$ cat src/rtl/snake_pkg.sv
`default_nettype none
// ============================================================================
// Module      : snake_pkg
// Description : Shared command-word layout, opcodes and logic-grid constants
//               for the snake draw-command producer and renderer.
// Revision    : 1.0 - initial release
// ============================================================================
package snake_pkg;

    localparam int GRID_H_WIDTH = 5;
    localparam int GRID_V_WIDTH = 5;
    localparam int GRID_H_MAX   = 31;
    localparam int GRID_V_MAX   = 23;
    localparam int COLOR_WIDTH  = 8;

    localparam int CMD_WIDTH = 4 + 2 * (GRID_H_WIDTH + GRID_V_WIDTH) + COLOR_WIDTH;

    localparam logic [3:0] OP_CELL = 4'h0;
    localparam logic [3:0] OP_FILL = 4'h1;

    // Both formats share opcode, first x and first y; the rest packs downward.
    localparam int OP_LSB         = CMD_WIDTH - 4;
    localparam int F_X0_LSB       = OP_LSB - GRID_H_WIDTH;
    localparam int F_Y0_LSB       = F_X0_LSB - GRID_V_WIDTH;
    localparam int CELL_COLOR_LSB = F_Y0_LSB - COLOR_WIDTH;
    localparam int FILL_X1_LSB    = F_Y0_LSB - GRID_H_WIDTH;
    localparam int FILL_Y1_LSB    = FILL_X1_LSB - GRID_V_WIDTH;
    localparam int FILL_COLOR_LSB = 0;

    function automatic logic [3:0] cmd_opcode(input logic [CMD_WIDTH-1:0] cmd);
        return cmd[OP_LSB +: 4];
    endfunction

endpackage
`default_nettype wire

$ cat src/rtl/snake_cmd_fifo.sv
`default_nettype none
// ============================================================================
// Module      : snake_cmd_fifo
// Description : Synchronous command FIFO with registered occupancy level.
//               A push into a full FIFO only succeeds alongside a pop.
// Revision    : 1.0 - initial release
// ============================================================================
module snake_cmd_fifo #(
    parameter int WIDTH      = 32,
    parameter int FIFO_DEPTH = 8,
    parameter int FIFO_AW    = 3
) (
    input  logic               clk,
    input  logic               rst,
    input  logic               push,
    input  logic [WIDTH-1:0]   push_data,
    input  logic               pop,
    output logic [WIDTH-1:0]   pop_data,
    output logic               full,
    output logic               empty,
    output logic [FIFO_AW:0]   level
);

    localparam logic [FIFO_AW:0] c_full_level = FIFO_DEPTH[FIFO_AW:0];

    logic [WIDTH-1:0]   r_mem [FIFO_DEPTH];
    logic [FIFO_AW-1:0] r_wr_ptr;
    logic [FIFO_AW-1:0] r_rd_ptr;
    logic [FIFO_AW:0]   r_level;
    logic               w_do_push;
    logic               w_do_pop;

    assign full      = (r_level == c_full_level);
    assign empty     = (r_level == '0);
    assign level     = r_level;
    assign pop_data  = r_mem[r_rd_ptr];
    assign w_do_pop  = pop && !empty;
    assign w_do_push = push && (!full || w_do_pop);

    always_ff @(posedge clk) begin
        if (w_do_push) begin
            r_mem[r_wr_ptr] <= push_data;
        end
    end

    always_ff @(posedge clk) begin
        if (rst) begin
            r_wr_ptr <= '0;
            r_rd_ptr <= '0;
            r_level  <= '0;
        end else begin
            if (w_do_push) begin
                r_wr_ptr <= r_wr_ptr + 1'b1;
            end
            if (w_do_pop) begin
                r_rd_ptr <= r_rd_ptr + 1'b1;
            end
            if (w_do_push && !w_do_pop) begin
                r_level <= r_level + 1'b1;
            end else if (w_do_pop && !w_do_push) begin
                r_level <= r_level - 1'b1;
            end
        end
    end

endmodule
`default_nettype wire

$ cat src/rtl/snake_cmd_render.sv
`default_nettype none
// ============================================================================
// Module      : snake_cmd_render
// Description : Buffers snake draw commands and turns CELL/FILL commands into
//               per-cell tile-RAM colour writes. SNAKE_RENDER_STATS_EN adds
//               saturating cells_written / cmds_dropped counters.
// Revision    : 1.0 - initial release
// ============================================================================
module snake_cmd_render
    import snake_pkg::*;
#(
    parameter int H_LOGIC_WIDTH  = GRID_H_WIDTH,
    parameter int V_LOGIC_WIDTH  = GRID_V_WIDTH,
    parameter int H_LOGIC_MAX    = GRID_H_MAX,
    parameter int V_LOGIC_MAX    = GRID_V_MAX,
    parameter int COLOR_ID_WIDTH = COLOR_WIDTH,
    parameter int FIFO_DEPTH     = 8,
    parameter int FIFO_AW        = 3
) (
    input  logic                                   clk,
    input  logic                                   rst,
    input  logic [CMD_WIDTH-1:0]                   cmd_in,
    input  logic                                   cmd_vld_in,
    output logic                                   wr_en,
    output logic [V_LOGIC_WIDTH+H_LOGIC_WIDTH-1:0] wr_addr,
    output logic [COLOR_ID_WIDTH-1:0]              wr_data,
    output logic                                   busy,
    output logic [FIFO_AW:0]                       fifo_level,
    output logic                                   overflow,
    output logic                                   bad_cmd
`ifdef SNAKE_RENDER_STATS_EN
    ,
    output logic [15:0]                            cells_written,
    output logic [15:0]                            cmds_dropped
`endif
);

    localparam logic [1:0] c_st_idle   = 2'd0;
    localparam logic [1:0] c_st_write1 = 2'd1;
    localparam logic [1:0] c_st_fill   = 2'd2;

    localparam logic [H_LOGIC_WIDTH-1:0] c_h_max   = H_LOGIC_MAX[H_LOGIC_WIDTH-1:0];
    localparam logic [V_LOGIC_WIDTH-1:0] c_v_max   = V_LOGIC_MAX[V_LOGIC_WIDTH-1:0];
    localparam logic [FIFO_AW:0]         c_lvl_one = (FIFO_AW + 1)'(1);

    logic [CMD_WIDTH-1:0]      r_prev_cmd;
    logic                      r_prev_vld;
    logic                      w_push_req;
    logic                      w_push_ok;
    logic                      w_drop;
    logic                      w_pop;
    logic                      w_full;
    logic                      w_empty;
    logic [CMD_WIDTH-1:0]      w_head;

    logic [3:0]                w_op;
    logic [H_LOGIC_WIDTH-1:0]  w_hx;
    logic [H_LOGIC_WIDTH-1:0]  w_hx1;
    logic [H_LOGIC_WIDTH-1:0]  w_hx1c;
    logic [V_LOGIC_WIDTH-1:0]  w_hy;
    logic [V_LOGIC_WIDTH-1:0]  w_hy1;
    logic [V_LOGIC_WIDTH-1:0]  w_hy1c;
    logic                      w_cell_ok;

    logic [1:0]                r_state;
    logic [1:0]                w_state_next;
    logic [H_LOGIC_WIDTH-1:0]  r_x;
    logic [H_LOGIC_WIDTH-1:0]  r_x_start;
    logic [H_LOGIC_WIDTH-1:0]  r_x_end;
    logic [V_LOGIC_WIDTH-1:0]  r_y;
    logic [V_LOGIC_WIDTH-1:0]  r_y_end;
    logic [COLOR_ID_WIDTH-1:0] r_color;
    logic                      w_fill_empty;
    logic                      w_fill_last;
    logic                      w_fifo_left;
    logic                      w_wr_en_next;
    logic                      w_bad_next;
    logic                      w_busy_next;

    // A word held valid across consecutive cycles is the same command repeated.
    assign w_push_req = cmd_vld_in && !(r_prev_vld && (cmd_in == r_prev_cmd));
    assign w_pop      = (r_state == c_st_idle) && !w_empty;
    assign w_push_ok  = w_push_req && (!w_full || w_pop);
    assign w_drop     = w_push_req && w_full && !w_pop;

    snake_cmd_fifo #(
        .WIDTH      (CMD_WIDTH),
        .FIFO_DEPTH (FIFO_DEPTH),
        .FIFO_AW    (FIFO_AW)
    ) u_fifo (
        .clk       (clk),
        .rst       (rst),
        .push      (w_push_req),
        .push_data (cmd_in),
        .pop       (w_pop),
        .pop_data  (w_head),
        .full      (w_full),
        .empty     (w_empty),
        .level     (fifo_level)
    );

    assign w_op      = cmd_opcode(w_head);
    assign w_hx      = w_head[F_X0_LSB +: H_LOGIC_WIDTH];
    assign w_hy      = w_head[F_Y0_LSB +: V_LOGIC_WIDTH];
    assign w_hx1     = w_head[FILL_X1_LSB +: H_LOGIC_WIDTH];
    assign w_hy1     = w_head[FILL_Y1_LSB +: V_LOGIC_WIDTH];
    assign w_hx1c    = (w_hx1 > c_h_max) ? c_h_max : w_hx1;
    assign w_hy1c    = (w_hy1 > c_v_max) ? c_v_max : w_hy1;
    assign w_cell_ok = (w_hx <= c_h_max) && (w_hy <= c_v_max);

    assign w_fill_empty = (r_x_start > r_x_end) || (r_y > r_y_end);
    assign w_fill_last  = (r_x == r_x_end) && (r_y == r_y_end);

    always_ff @(posedge clk) begin
        if (rst) begin
            r_state <= c_st_idle;
        end else begin
            r_state <= w_state_next;
        end
    end

    always_comb begin
        w_state_next = r_state;
        unique case (r_state)
            c_st_idle: begin
                if (!w_empty) begin
                    if (w_op == OP_FILL) begin
                        w_state_next = c_st_fill;
                    end else if ((w_op == OP_CELL) && w_cell_ok) begin
                        w_state_next = c_st_write1;
                    end
                end
            end
            c_st_write1: w_state_next = c_st_idle;
            c_st_fill: begin
                if (w_fill_empty || w_fill_last) begin
                    w_state_next = c_st_idle;
                end
            end
            default: w_state_next = c_st_idle;
        endcase
    end

    always_comb begin
        w_wr_en_next = (r_state == c_st_write1) ||
                       ((r_state == c_st_fill) && !w_fill_empty);
        w_bad_next   = w_pop && (w_op != OP_FILL) &&
                       ((w_op != OP_CELL) || !w_cell_ok);
        w_fifo_left  = !w_empty && !(w_pop && (fifo_level == c_lvl_one));
        w_busy_next  = (w_state_next != c_st_idle) || w_push_ok ||
                       w_fifo_left || w_wr_en_next;
    end

    // Scan cursor: loaded on pop, then walks the clipped rectangle x-first.
    always_ff @(posedge clk) begin
        if (rst) begin
            r_x       <= '0;
            r_y       <= '0;
            r_x_start <= '0;
            r_x_end   <= '0;
            r_y_end   <= '0;
            r_color   <= '0;
        end else if (w_pop) begin
            r_x       <= w_hx;
            r_y       <= w_hy;
            r_x_start <= w_hx;
            r_x_end   <= w_hx1c;
            r_y_end   <= w_hy1c;
            r_color   <= (w_op == OP_FILL) ? w_head[FILL_COLOR_LSB +: COLOR_ID_WIDTH]
                                           : w_head[CELL_COLOR_LSB +: COLOR_ID_WIDTH];
        end else if ((r_state == c_st_fill) && !w_fill_empty && !w_fill_last) begin
            if (r_x == r_x_end) begin
                r_x <= r_x_start;
                r_y <= r_y + 1'b1;
            end else begin
                r_x <= r_x + 1'b1;
            end
        end
    end

    always_ff @(posedge clk) begin
        if (rst) begin
            wr_en      <= 1'b0;
            wr_addr    <= '0;
            wr_data    <= '0;
            busy       <= 1'b0;
            overflow   <= 1'b0;
            bad_cmd    <= 1'b0;
            r_prev_vld <= 1'b0;
            r_prev_cmd <= '0;
        end else begin
            wr_en      <= w_wr_en_next;
            wr_addr    <= {r_y, r_x};
            wr_data    <= r_color;
            busy       <= w_busy_next;
            r_prev_vld <= cmd_vld_in;
            r_prev_cmd <= cmd_in;
            if (w_drop) begin
                overflow <= 1'b1;
            end
            if (w_bad_next) begin
                bad_cmd <= 1'b1;
            end
        end
    end

`ifdef SNAKE_RENDER_STATS_EN
    logic [15:0] r_cells_written;
    logic [15:0] r_cmds_dropped;
    logic [1:0]  w_drop_inc;
    logic [16:0] w_drop_sum;

    assign w_drop_inc = {1'b0, w_drop} + {1'b0, w_bad_next};
    assign w_drop_sum = {1'b0, r_cmds_dropped} + {15'd0, w_drop_inc};

    always_ff @(posedge clk) begin
        if (rst) begin
            r_cells_written <= '0;
            r_cmds_dropped  <= '0;
        end else begin
            if (w_wr_en_next && (r_cells_written != 16'hFFFF)) begin
                r_cells_written <= r_cells_written + 16'd1;
            end
            r_cmds_dropped <= w_drop_sum[16] ? 16'hFFFF : w_drop_sum[15:0];
        end
    end

    assign cells_written = r_cells_written;
    assign cmds_dropped  = r_cmds_dropped;
`else
    // Statistics counters are not built in this configuration.
`endif

endmodule
`default_nettype wire

$ cat config.mk
export PLATFORM = ihp-sg13g2
export DESIGN_NAME = snake_cmd_render
export DESIGN_NICKNAME = d
export VERILOG_FILES = /design/src/rtl/snake_pkg.sv /design/src/rtl/snake_cmd_fifo.sv /design/src/rtl/snake_cmd_render.sv
export SDC_FILE = /design/constraint.sdc
export NUM_CORES = 1
export LEC_CHECK = 0
export ABC_AREA = 1
export BUFFER_PORTS_ARGS = -buffer_cell sg13g2_buf_2
export CAP_MARGIN = 0
export CORE_MARGIN = 30
export CORE_UTILIZATION = 43
export DETAILED_ROUTE_END_ITERATION = 8
export PLACE_DENSITY_LB_ADDON = 0.1
export SYNTH_ARGS = -nofsm -noshare
export SYNTH_HDL_FRONTEND = slang
export SYNTH_SLANG_ARGS = --single-unit
$ cat constraint.sdc
create_clock -name clk -period 1.5 [get_ports clk]
set_input_delay 0.375 -clock clk [delete_from_list [all_inputs] [get_ports clk]]
set_output_delay 0.375 -clock clk [all_outputs]
set_load 0.01 [all_outputs]
# Word-level counts from Yosys, hierarchy flattened
# Memories as Yosys holds them, arrays and structs flattened. A register that Yosys moved wholly into a read port is not among the register bits.
# Cells that the tools add are included.
# classes
eq_ne	9
n_mux	19
reduce_logical	46
magnitude_cmp	4
n_addsub	6
# ops
operator	count
$mux 5	7
$eq 32x32->1	1
$logic_and 1x1->1	18
$add 5x1->5 const B	2
$eq 5x5->1	2
$gt 5x5->1	2
$logic_not 1->1	10
$logic_or 1x1->1	9
$eq 4x1->1 const B	2
$logic_not 4->1	2
$mux 2	4
$mux 4	2
$mux 8	1
$reduce_bool 2->1	4
$add 3x1->3 const B	2
$mux 3	2
$gt 5x5->1 const B	1
$le 5x5->1 const B	1
$add 4x1->4 const B	1
$eq 4x4->1 const B	1
$ne 4x1->1 const B	1
$pmux 2 s2	1
$reduce_bool 4->1	1
$sub 4x1->4 const B	1
other kinds (5)	6
# totals
mem_count	1
out_inout_bits	26
inputBits	35
mem_bits_rw	256
elab_cells	103
register_bits	100
# mem_list
name	words	word_bits	read_ports	rd_clocked_by_memory_dff	write_ports	line	source
u_fifo.r_mem	8	32	1	1	1	snake_cmd_fifo.sv:26	logic [WIDTH-1:0] r_mem [FIFO_DEPTH];

# Depth between registers and ports, before layout
# Gate-level depths: netlist (run 1).
# depth
ltp_word	10
ltp_mapped	17
ltp_nobuf	15

# Hierarchy
# Synthesis (run 1) repeated with hierarchy kept, for this count alone.
# unflattened
hier_cells	1985
hier_area_um2	31941.1
# modules_own_cells
module	n_inst	area_each_um2	cells_each	seq_area_each_um2
snake_cmd_fifo	1	24005.2	1480	13178.0
snake_cmd_render	1	7935.9	505	4409.0

# Least setup slack after synthesis (run 1)
# Ideal clock, no wire load.
# synth_timing
kind	in2reg
start	in cmd_in[17]
end	mem u_fifo.r_mem[3][15]
n_path_buf	3
cell_stages	16
setup_ps	119
required_ps	1381
slack_ps	-32
arrival_ps	1413
path_cell_list	buf_4 -> nand2_1 -> o21ai_1 -> nor2_1 -> nand2_1 -> nor2_1 -> nand2_1 -> nor2_1 -> nor3_2 -> nand2_2 -> nor2_2 -> buf_8 -> nand2_2 -> buf_8 -> nand2_2 -> nand2_1
# synth_between
elab_chain_len	7
# synth_rtl
element	line	source
from (decl)	snake_cmd_render.sv:22	input logic [CMD_WIDTH-1:0] cmd_in,
$eq 32x32->1	snake_cmd_render.sv:81	assign w_push_req = cmd_vld_in && !(r_prev_vld && (cmd_in == r_prev_cmd));
$logic_and 1x1->1	snake_cmd_render.sv:81	
$logic_not 1->1	snake_cmd_render.sv:81	
$logic_and 1x1->1	snake_cmd_render.sv:81	
$logic_and 1x1->1	snake_cmd_fifo.sv:38	assign w_do_push = push && (!full || w_do_pop);
$mux 1	snake_cmd_fifo.sv:41	if (w_do_push) begin
$mux 1 (not written as such)	snake_cmd_fifo.sv:42	r_mem[r_wr_ptr] <= push_data;
to (decl)	snake_cmd_fifo.sv:26	
# No other way between the ends.

# Final worst setup path (run 1)
# layout_timing
start	reg r_prev_cmd[9]
end	mem u_fifo.r_mem[0][5]
# layout_between
elab_chain_len	7
# layout_rtl
element	line	source
from (decl)	snake_cmd_render.sv:46	logic [CMD_WIDTH-1:0] r_prev_cmd;
from (signal assigned)	snake_cmd_render.sv:197	r_prev_cmd <= cmd_in;
$eq 32x32->1	snake_cmd_render.sv:81	
$logic_and 1x1->1	snake_cmd_render.sv:81	
$logic_not 1->1	snake_cmd_render.sv:81	
$logic_and 1x1->1	snake_cmd_render.sv:81	
$logic_and 1x1->1	snake_cmd_fifo.sv:38	
$mux 1	snake_cmd_fifo.sv:41	
$mux 1 (not written as such)	snake_cmd_fifo.sv:42	
# No other way between the ends.

==> results.tsv, run 1 <==
metric	value	unit
status	finished with violations	
failing checks	negative setup slack	
initial DRC count	673	
H-tree depth	3	
Mapped Area	32200	um^2
sequential share of the synthesized area	54.6	%
clk_skew	13.9	ps
Sinks on Clock Net	359	
CTS Hold Buffers Added	0	
Syn Inst Count	2040	
Final setup viols	162	
RSZ-0062 raised after global routing	yes	
period utilization	105	%
max-fanout violation count	0	
critical path required time	1710	ps
post-synth top area share	54.6	%
detailed-route DRC error count	0	
Commonest cells post-synth	nand2_1 (408), dfrbpq_1 (359), o21ai_1 (329)	
placed insts	2707	
FMAX	637	MHz
ys flop type	dfrbpq_1	
vias per inst	5.44	
post-synthesis register bit count	359	
total track usage	8.49	%
largest net degree at the start of global routing	9	
R2R Setup Slk	-70	ps
WL Metal3	33900	um
worst vdd ir	22.7	mV
Routed WL per cell	26.6	um
worst-path maximum fanout	8	
Tightest Hold Check Type	primary input to register	
Vert. Die Dim	334	um
Ys Warns	1	
# port buffers	60	
routed length on Metal4	1850	um
Rows	72	
MaxCap Viol Count	0	
n_taps	0	
CTS tree	done	
count leader, synth	nand2_1	
vias in the first global route	15500	
CTS Buffer Depth	3	
ratio of cells with drive above 1 in the final layout	25.3	%
filler cell count	3950	
hold wc startpoint	cmd_in[3]	
initial antenna violation count	0	
DR top layer	Metal4	
via count	15400	
clock slew seen by the registers of the worst setup and hold paths	30	ps
CP Capture Type	register	
crit path kind	register to register	
Die W	334	um
P&R area growth vs syn	39.0	%
worst-margin pin slew	335	ps
final hold violations	0	
CTS Root Cell	buf_8	
R2R depth	15	
crit path DAT	1780	ps
gpl congestion	0.498	
leading area contributor after synthesis	dfrbpq_1	
CTS Buf Count	54	
first-pass GRT wire length	110000	um
Mapped Avg Cell Area	15.8	um^2
Clock Latency Late Sink	340	ps
detailed-placement wirelength estimate	56800	um
core area	74300	um^2
post-synth cell types	32	
wl on Metal2	39500	um
CP Launch Type	register	
worst setup margin	-70.1	ps
grt ovf	0	
Initial Util	43.3	%
Die Footprint	111000	um^2
top cells by area, synth	dfrbpq_1 (55%), o21ai_1 (9.3%), nand2_1 (9.2%), a21oi_1 (4.6%), nor2_1 (4.1%)	
Lkg Pwr	2180	nW
hold_ws	262	ps
NumNets Final	2862	
Slew Viols, Final	0	
Hold Path Sink	u_fifo.r_mem[3][3]	
DR pass1 iterations	5	
origin of the critical flop-to-flop path	r_prev_cmd[9]	
Routed Antenna Nets	0	
fin crit period	1570	ps
TNS Setup	-3450	ps
worst hold stages	3	
final WL	75200	um
Post-Layout Cell Count	2829	
antenna cell count	0	
IO Pins	61	
Slew HR	86.6	%
worst r2r dst	u_fifo.r_mem[0][5]	
Cell Pwr Density	807	nW/um^2
==> worst max-delay path, cell delays in order (launching register included) <==
cell and delay (ps):
dfrbpq_1 180, xnor2_1 90, buf_2 120, nand2_2 60
nor2_2 60, nand2_1 60, nor2b_1 80, nand3_1 130
nand3b_1 90, buf_1 90, nor2_2 60, nand2_2 110
buf_2 120, buf_8 90, nand2_1 60, o21ai_1 50
==> registers in the layout (all words and copies together) (netlist names), 4 cells and up, named ones only <==
name / count
r_x_start: 5
u_fifo.level: 4
r_x: 5
r_y_end: 5
wr_addr: 10
wr_data: 8
r_prev_cmd: 32
r_x_end: 5
r_color: 8
u_fifo.r_mem: 256
r_y: 5
==> power breakdown <==
group          internal [W]  total [W]  switching (W)
sequential           0.0165     0.0176        0.00109
combinational       0.00499     0.0107        0.00567
clock               0.00507    0.00788        0.00282
==> worst max path at each step <==
stage	startpoint	to	slack, ps	cells after the start
finish	r_prev_cmd[9]	u_fifo.r_mem[0][5]	-70	15
global route	r_prev_cmd[31]	u_fifo.r_mem[0][5]	-180	14
CTS	r_prev_cmd[11]	u_fifo.r_mem[6][6]	-80	15
detailed placement	cmd_in[19]	u_fifo.r_mem[3][12]	-490	17
global placement	cmd_in[19]	u_fifo.r_mem[3][12]	-480	17
floorplan	cmd_in[2]	u_fifo.r_mem[3][15]	-20	16
==> cell families after synthesis <==
| logic type | after synthesis | synth area share [%] |
|---|---|---|
| AOI/OAI and AO/OA | 523 | 15.1 |
| other | 1 | 0.0225 |
| xor gates and xnor gates | 28 | 1.26 |
| DFF | 359 | 54.6 |
| buffers and inverters | 313 | 8.82 |
| muxes | 8 | 0.451 |
| and+or+nand+nor | 808 | 19.8 |
==> cells in the final DEF (no fill, tap or decap), types with 24 or more instances in the layout <==
cell type / count
tiehi: 359
dfrbpq_1: 352
o21ai_1: 329
nand2_2: 234
buf_1: 230
nand2_1: 207
inv_1: 145
nor2_1: 137
a21oi_1: 117
buf_16: 113
nand3_1: 103
buf_8: 103
buf_2: 100
nor2_2: 50
a21oi_2: 46
nand2b_1: 24
==> cell type report <==
cell class	instances	area [um^2]	area share (%)
clock inverters	1	5.44	0.0122
inverters	174	1100	2.46
multi-input cells	1367	13000	29.0
repair buffers	512	8080	18.1
clock buffers	57	2390	5.34
flip-flops and latches	359	17600	39.3
tie cells	359	2610	5.82
==> routing by layer <==
| metal | vias to the layer above | GRT usage, % |
|---|---|---|
| Metal4 | 0 | 0.0907 |
| Metal3 | 269 | 14.3 |
| Metal1 | 8157 | - |
| Metal2 | 6959 | 20.2 |
| Metal5 | - | 0 |
==> repair_timing <==
| action | CTS | global route |
|---|---|---|
| gates resized for setup | 207 | 400 |
| endpoints found under the setup margin | 276 | 282 |
| gates cloned | 0 | 0 |
| pin swaps | 20 | 60 |
| setup buffers | 32 | 46 |
==> stage by stage <==
stage	utilization [%]	setup WS [ps]	instance area, um^2	total power [W]
final	60.2	-70.1	44700	0.0361
after global routing	60.2	-184	44700	0.0378
after floorplan	-	-17.8	34900	0.0224
after detailed placement	50.6	-490	37600	0.0263
after global placement	50.6	-478	37600	0.0261
after CTS	55.9	-79.0	41500	0.0348
(Power assumes the default switching activity.)
==> inputs of run 2 (changes only) <==
CORE_UTILIZATION = 49   (was 43)
==> results.tsv, run 2 (same netlist as run 1, synthesis figures left out) <==
metric	value	unit	change
CTS Hold Buffers Added	0		unchanged
worst-path maximum fanout	8		unchanged
Routed WL per cell	26.6	um	about the same
fin util	66.3	%	+6.1 points
RSZ-0062 raised after global routing	yes		
Final setup viols	53		-67%
CP Launch Type	register		
largest net degree at the start of global routing	9		unchanged
commonest non-fill, non-tap cell in the layout	tiehi		
initial antenna violation count	0		unchanged
R2R depth	13		-2
CTS Root Cell	buf_8		
initial DRC count	825		+23%
vias per inst	5.59		+2.7%
detailed-route DRC error count	0		unchanged
NumNets Final	2800		-2.2%
Top Registers	u_fifo.r_mem x256, r_prev_cmd x32, wr_addr x10		
share of total power in combinational logic	28.5	%	-1.0 points
P_int	0.0261	W	-1.5%
antenna cell count	0		unchanged
Cell Pwr Density	828	nW/um^2	+2.7%
Lkg Pwr	1680	nW	-23%
Die W	316	um	-5.2%
filler cell count	3199		-19%
final hold violations	0		unchanged
max reg flops	256		unchanged
Clock Latency Late Sink	340	ps	about the same
wl on Metal2	39300	um	-0.50%
routed length on Metal4	2710	um	+47%
failing checks	negative setup slack		
first-pass GRT wire length	108000	um	-2.2%
Place WS	-396	ps	+93.3 ps
worst-margin pin slew	276	ps	-58.8 ps
status	finished with violations		
Slew Viols, Final	0		unchanged
Post-Layout Cell Count	2767		-2.2%
crit path DAT	1750	ps	-30 ps
crit path kind	register to register		
detailed-placement wirelength estimate	56600	um	-0.38%
final WL	73500	um	-2.2%
critical path required time	1700	ps	about the same
placed insts	2665		-1.6%
core area	64800	um^2	-13%
H-tree depth	3		unchanged
R2R Setup Slk	-50	ps	+20 ps
vias in the first global route	15300		-1.5%
max-fanout violation count	0		unchanged
FMAX	643	MHz	+1.0%
n_taps	0		unchanged
Rows	67		-6.9%
Vert. Die Dim	316	um	-5.2%
Clock power frac	22.2	%	+0.4 points
gpl congestion	0.498		about the same
most frequent cells in the layout	tiehi (359), dfrbpq_1 (354), o21ai_1 (329), nand2_1 (294), buf_1 (178)		
clk_skew	18.1	ps	+4.19 ps
Die Footprint	100000	um^2	-10%
WL Metal3	31600	um	-6.9%
Routed Antenna Nets	0		unchanged
largest register by flop count	u_fifo.r_mem		
Initial Util	49.7	%	+6.4 points
fin crit period	1550	ps	-15.8 ps
worst setup margin	-54.3	ps	+15.8 ps
MaxCap Viol Count	0		unchanged
Tightest Hold Check Type	primary input to register		
worst hold stages	3		unchanged
DR pass1 iterations	4		-1
switching part of the total	26.6	%	+0.041 points
CTS Buf Count	54		unchanged
CTS Buffer Depth	3		unchanged
period utilization	104	%	-1.1 points
clock slew seen by the registers of the worst setup and hold paths	30	ps	about the same
P_sw	0.00946	W	-1.3%
Sinks on Clock Net	359		unchanged
# port buffers	60		unchanged
CTS tree	done		
Sequential Power Share	49.3	%	+0.7 points
via count	15500		+0.47%
ratio of cells with drive above 1 in the final layout	20.9	%	-4.5 points
Slew HR	89.0	%	+2.3 points
P&R area growth vs syn	33.4	%	
IO Pins	61		unchanged
CP Capture Type	register		
worst vdd ir	24.5	mV	+8.3%
grt ovf	0		unchanged
total track usage	9.36	%	+0.87 points
run 2: cell count changes in the layout (fill, tap and decap cells not counted), moves of 4 or more:
cell,before,now
nand2_1,207,294
nand2_2,234,147
buf_1,230,178
a21oi_1,117,144
a21oi_2,46,19
buf_16,113,94
nor2_1,137,152
nor2_2,50,35
buf_2,100,114
buf_8,103,94
buf_4,23,27
run 2: per-layer routing:
metal / global-route usage, % / up-vias / share of wire, %
Metal1: - / 8041 / -
Metal2: 23.1 / 7011 / 53
Metal3: 15.1 / 401 / 43
Metal4: 0.0602 / 4 / 3.7
Metal5: 0 / - / 0.0041
run 2: repair_timing:
item,CTS,global route
pin swaps,20,47
setup buffers,14,35
cloned,0,0
setup endpoints to repair,228,290
resized for setup,73,284
run 2: through the flow:
stage          power (W)  area (um^2)  TNS (ps)  hold slack [ps]
2_1_floorplan     0.0224        34900      -532              249
3_3_place_gp      0.0261        37700    -88150              274
3_5_place_dp      0.0264        37700    -87460              278
4_1_cts           0.0346        40500     -2080              242
5_1_grt           0.0371        43000    -20030              241
6_report          0.0356        43000      -802              273
run 2: power groups by stage:
stage | logic [W] | clock network (W) | registers, W
3_3_place_gp | 0.00865 | 0 | 0.0175
6_report | 0.0102 | 0.00789 | 0.0175
2_1_floorplan | 0.00523 | 0 | 0.0172
4_1_cts | 0.00918 | 0.00793 | 0.0175
5_1_grt | 0.0112 | 0.00825 | 0.0177
3_5_place_dp | 0.00881 | 0 | 0.0175
run 2: path summary, 6_finish.rpt:
path                       from             endpoint
max              r_prev_cmd[27]  u_fifo.r_mem[4][12]
min                   cmd_in[3]   u_fifo.r_mem[3][3]
max reg2reg      r_prev_cmd[27]  u_fifo.r_mem[4][12]
min reg2reg  u_fifo.r_rd_ptr[2]             register
run 2: critical path: stages, from the launching register on:
cell and delay [ps]:
dfrbpq_1 170, xnor2_1 160, nand2_1 120, nor2_1 80, nand2_1 60, nor2b_1 60, nand3_1 130, nand3b_1 110
nor2_2 90, nand2_2 100, buf_2 140, buf_8 100, nand2_1 50, o21ai_1 50
run 2: area by class of cell:
| type | instances | area [um^2] | share of cell area (%) |
|---|---|---|---|
| clock buffer | 57 | 2390 | 5.56 |
| multi-input combinational | 1367 | 12500 | 29.0 |
| tie | 359 | 2610 | 6.06 |
| clock inverter | 1 | 5.44 | 0.0127 |
| timing repair buffer | 450 | 6810 | 15.8 |
| inverter | 174 | 1100 | 2.57 |
| sequential | 359 | 17600 | 41.0 |
==> inputs of run 3 (changes only) <==
SETUP_SLACK_MARGIN = 0.02   (was not set)
clock period = 1.9 ns   (was 1.5 ns; I/O delays follow)
==> results.tsv, run 3 (same netlist as run 1, synthesis figures left out) <==
metric	value	unit	change
most frequent cells in the layout	nand2_1 (408), dfrbpq_1 (359), tiehi (359), o21ai_1 (329), nor2_1 (184)		
grt ovf	0		unchanged
worst-path maximum fanout	8		unchanged
worst vdd ir	15.9	mV	-35%
antenna cell count	0		unchanged
first-pass GRT wire length	106000	um	-1.3%
fin crit period	1720	ps	+167 ps
switching part of the total	26.2	%	-0.38 points
Critical Path, Cell by Cell	inv_1, buf_1, buf_2, a21oi_1, o21ai_1, a21oi_1, a21oi_1, buf_2, nor2_1, nor3_1, nor2_1, a21oi_1		
CTS tree	done		
max incr delay on CP	230	ps	+60 ps
max reg flops	256		unchanged
H-tree depth	3		unchanged
Slew Viols, Final	0		unchanged
initial antenna violation count	0		unchanged
status	finished, final reports clean		
Top Registers	u_fifo.r_mem x256, r_prev_cmd x32, wr_addr x10		
DR pass1 iterations	7		+3
CTS Root Cell	buf_8		
NumNets Final	2728		-2.6%
max-fanout violation count	0		unchanged
Tightest Hold Check Type	primary input to register		
FMAX	581	MHz	-9.7%
P&R area growth vs syn	23.1	%	
worst-margin pin slew	356	ps	+79.8 ps
CTS Buffer Depth	3		unchanged
Routed WL per cell	26.1	um	-1.8%
P_sw	0.00696	W	-26%
CP Capture Type	register		
MaxCap Viol Count	0		unchanged
Vert. Die Dim	316	um	unchanged
slowest CP cell	dfrbpq_1		
WL Metal3	31900	um	+1.1%
initial DRC count	728		-12%
gpl congestion	0.495		-0.54%
largest net degree at the start of global routing	9		unchanged
P_int	0.0196	W	-25%
n_taps	0		unchanged
core area	64800	um^2	unchanged
# port buffers	60		unchanged
detailed-placement wirelength estimate	55900	um	-1.4%
Clock power frac	23.3	%	+1.1 points
CP Launch Type	register		
RSZ-0062 raised after global routing	no		
detailed-route DRC error count	0		unchanged
via count	14900		-3.6%
final hold violations	0		unchanged
CTS Hold Buffers Added	0		unchanged
clk_skew	15.0	ps	-3.08 ps
share of total power in combinational logic	24.8	%	-3.7 points
Final setup viols	0		-100%
vias per inst	5.53		-0.98%
final WL	70300	um	-4.4%
crit path DAT	1920	ps	+170 ps
ratio of cells with drive above 1 in the final layout	11.8	%	-9.1 points
fin util	61.2	%	-5.1 points
clock slew seen by the registers of the worst setup and hold paths	30	ps	about the same
Sinks on Clock Net	359		unchanged
Die Footprint	100000	um^2	unchanged
Sequential Power Share	51.8	%	+2.5 points
Clock Latency Late Sink	340	ps	about the same
critical path required time	2100	ps	+400 ps
placed insts	2637		-1.1%
commonest non-fill, non-tap cell in the layout	nand2_1		
Slew HR	85.8	%	-3.2 points
routed length on Metal4	2730	um	+1.0%
Rows	67		unchanged
most frequent CP cell	a21oi_1		
CTS Buf Count	54		unchanged
vias in the first global route	15000		-1.9%
period utilization	90.6	%	-13 points
Die W	316	um	unchanged
Initial Util	49.7	%	unchanged
filler cell count	3489		+9.1%
total track usage	9.22	%	-0.14 points
largest register by flop count	u_fifo.r_mem		
Routed Antenna Nets	0		unchanged
IO Pins	61		unchanged
crit path kind	register to register		
Lkg Pwr	1790	nW	+6.3%
Cell Pwr Density	670	nW/um^2	-19%
Post-Layout Cell Count	2695		-2.6%
wl on Metal2	35700	um	-9.1%
[run 3: changes by cell type in the layout (fill, tap and decap cells not counted), sizes merged]
cell	delta
buf	-72
[run 3: path summary, 6_finish.rpt]
check	startpoint	to	slack, ps	cells after the start
max	register	busy	180	12
max reg2reg	register	busy	180	12
min	rst	u_fifo.level[0]	270	2
min reg2reg	u_fifo.r_rd_ptr[2]	u_fifo.r_rd_ptr[2]	280	1
[run 3: metal layers]
layer / share of wire, % / vias to the layer above / global-route usage, %
Metal1: - / 7870 / -
Metal2: 51 / 6678 / 22.1
Metal3: 45 / 353 / 15.2
Metal4: 3.9 / 6 / 0.322
Metal5: 0.026 / - / 0
[run 3: worst max-delay path: cells and delay by family, from the launching register on]
family / cells / cell delay [ps]
AO/OA/AOI/OAI: 5 / 430
buffers and inverters: 4 / 620
flip-flops: 1 / 230
AND/OR/NAND/NOR: 3 / 300
[run 3: repair_timing]
action / CTS / global route
resized for setup: 0 / 8
setup buffers: 0 / 0
setup endpoints to repair: 0 / 15
[run 3: power groups by stage]
| stage | clock network [W] | registers, W | logic, W |
|---|---|---|---|
| after detailed placement | 0 | 0.0139 | 0.00654 |
| after global placement | 0 | 0.0138 | 0.00641 |
| after global routing | 0.00652 | 0.0139 | 0.00740 |
| after CTS | 0.00626 | 0.0138 | 0.00659 |
| after floorplan | 0 | 0.0136 | 0.00412 |
| final | 0.00619 | 0.0138 | 0.00660 |
[run 3: area by class of cell]
cell class	count	area, um^2	share of cell area [%]
clock inverter	1	5.44	0.0137
sequential	359	17600	44.4
tie	359	2610	6.57
clock buffer	57	2390	6.03
inverter	174	1050	2.65
timing repair buffer	378	4240	10.7
multi-input combinational	1367	11800	29.7
[run 3: stage by stage]
stage	hold slack, ps	TNS [ps]	power, W	area [um^2]	setup slack [ps]
detailed placement	276	-9310	0.0204	37200	-141
CTS	242	0	0.0266	39600	23.9
floorplan	249	0	0.0177	34800	268
global placement	272	-7910	0.0202	37200	-133
global route	228	0	0.0278	39600	22.8
finish	271	0	0.0266	39600	179
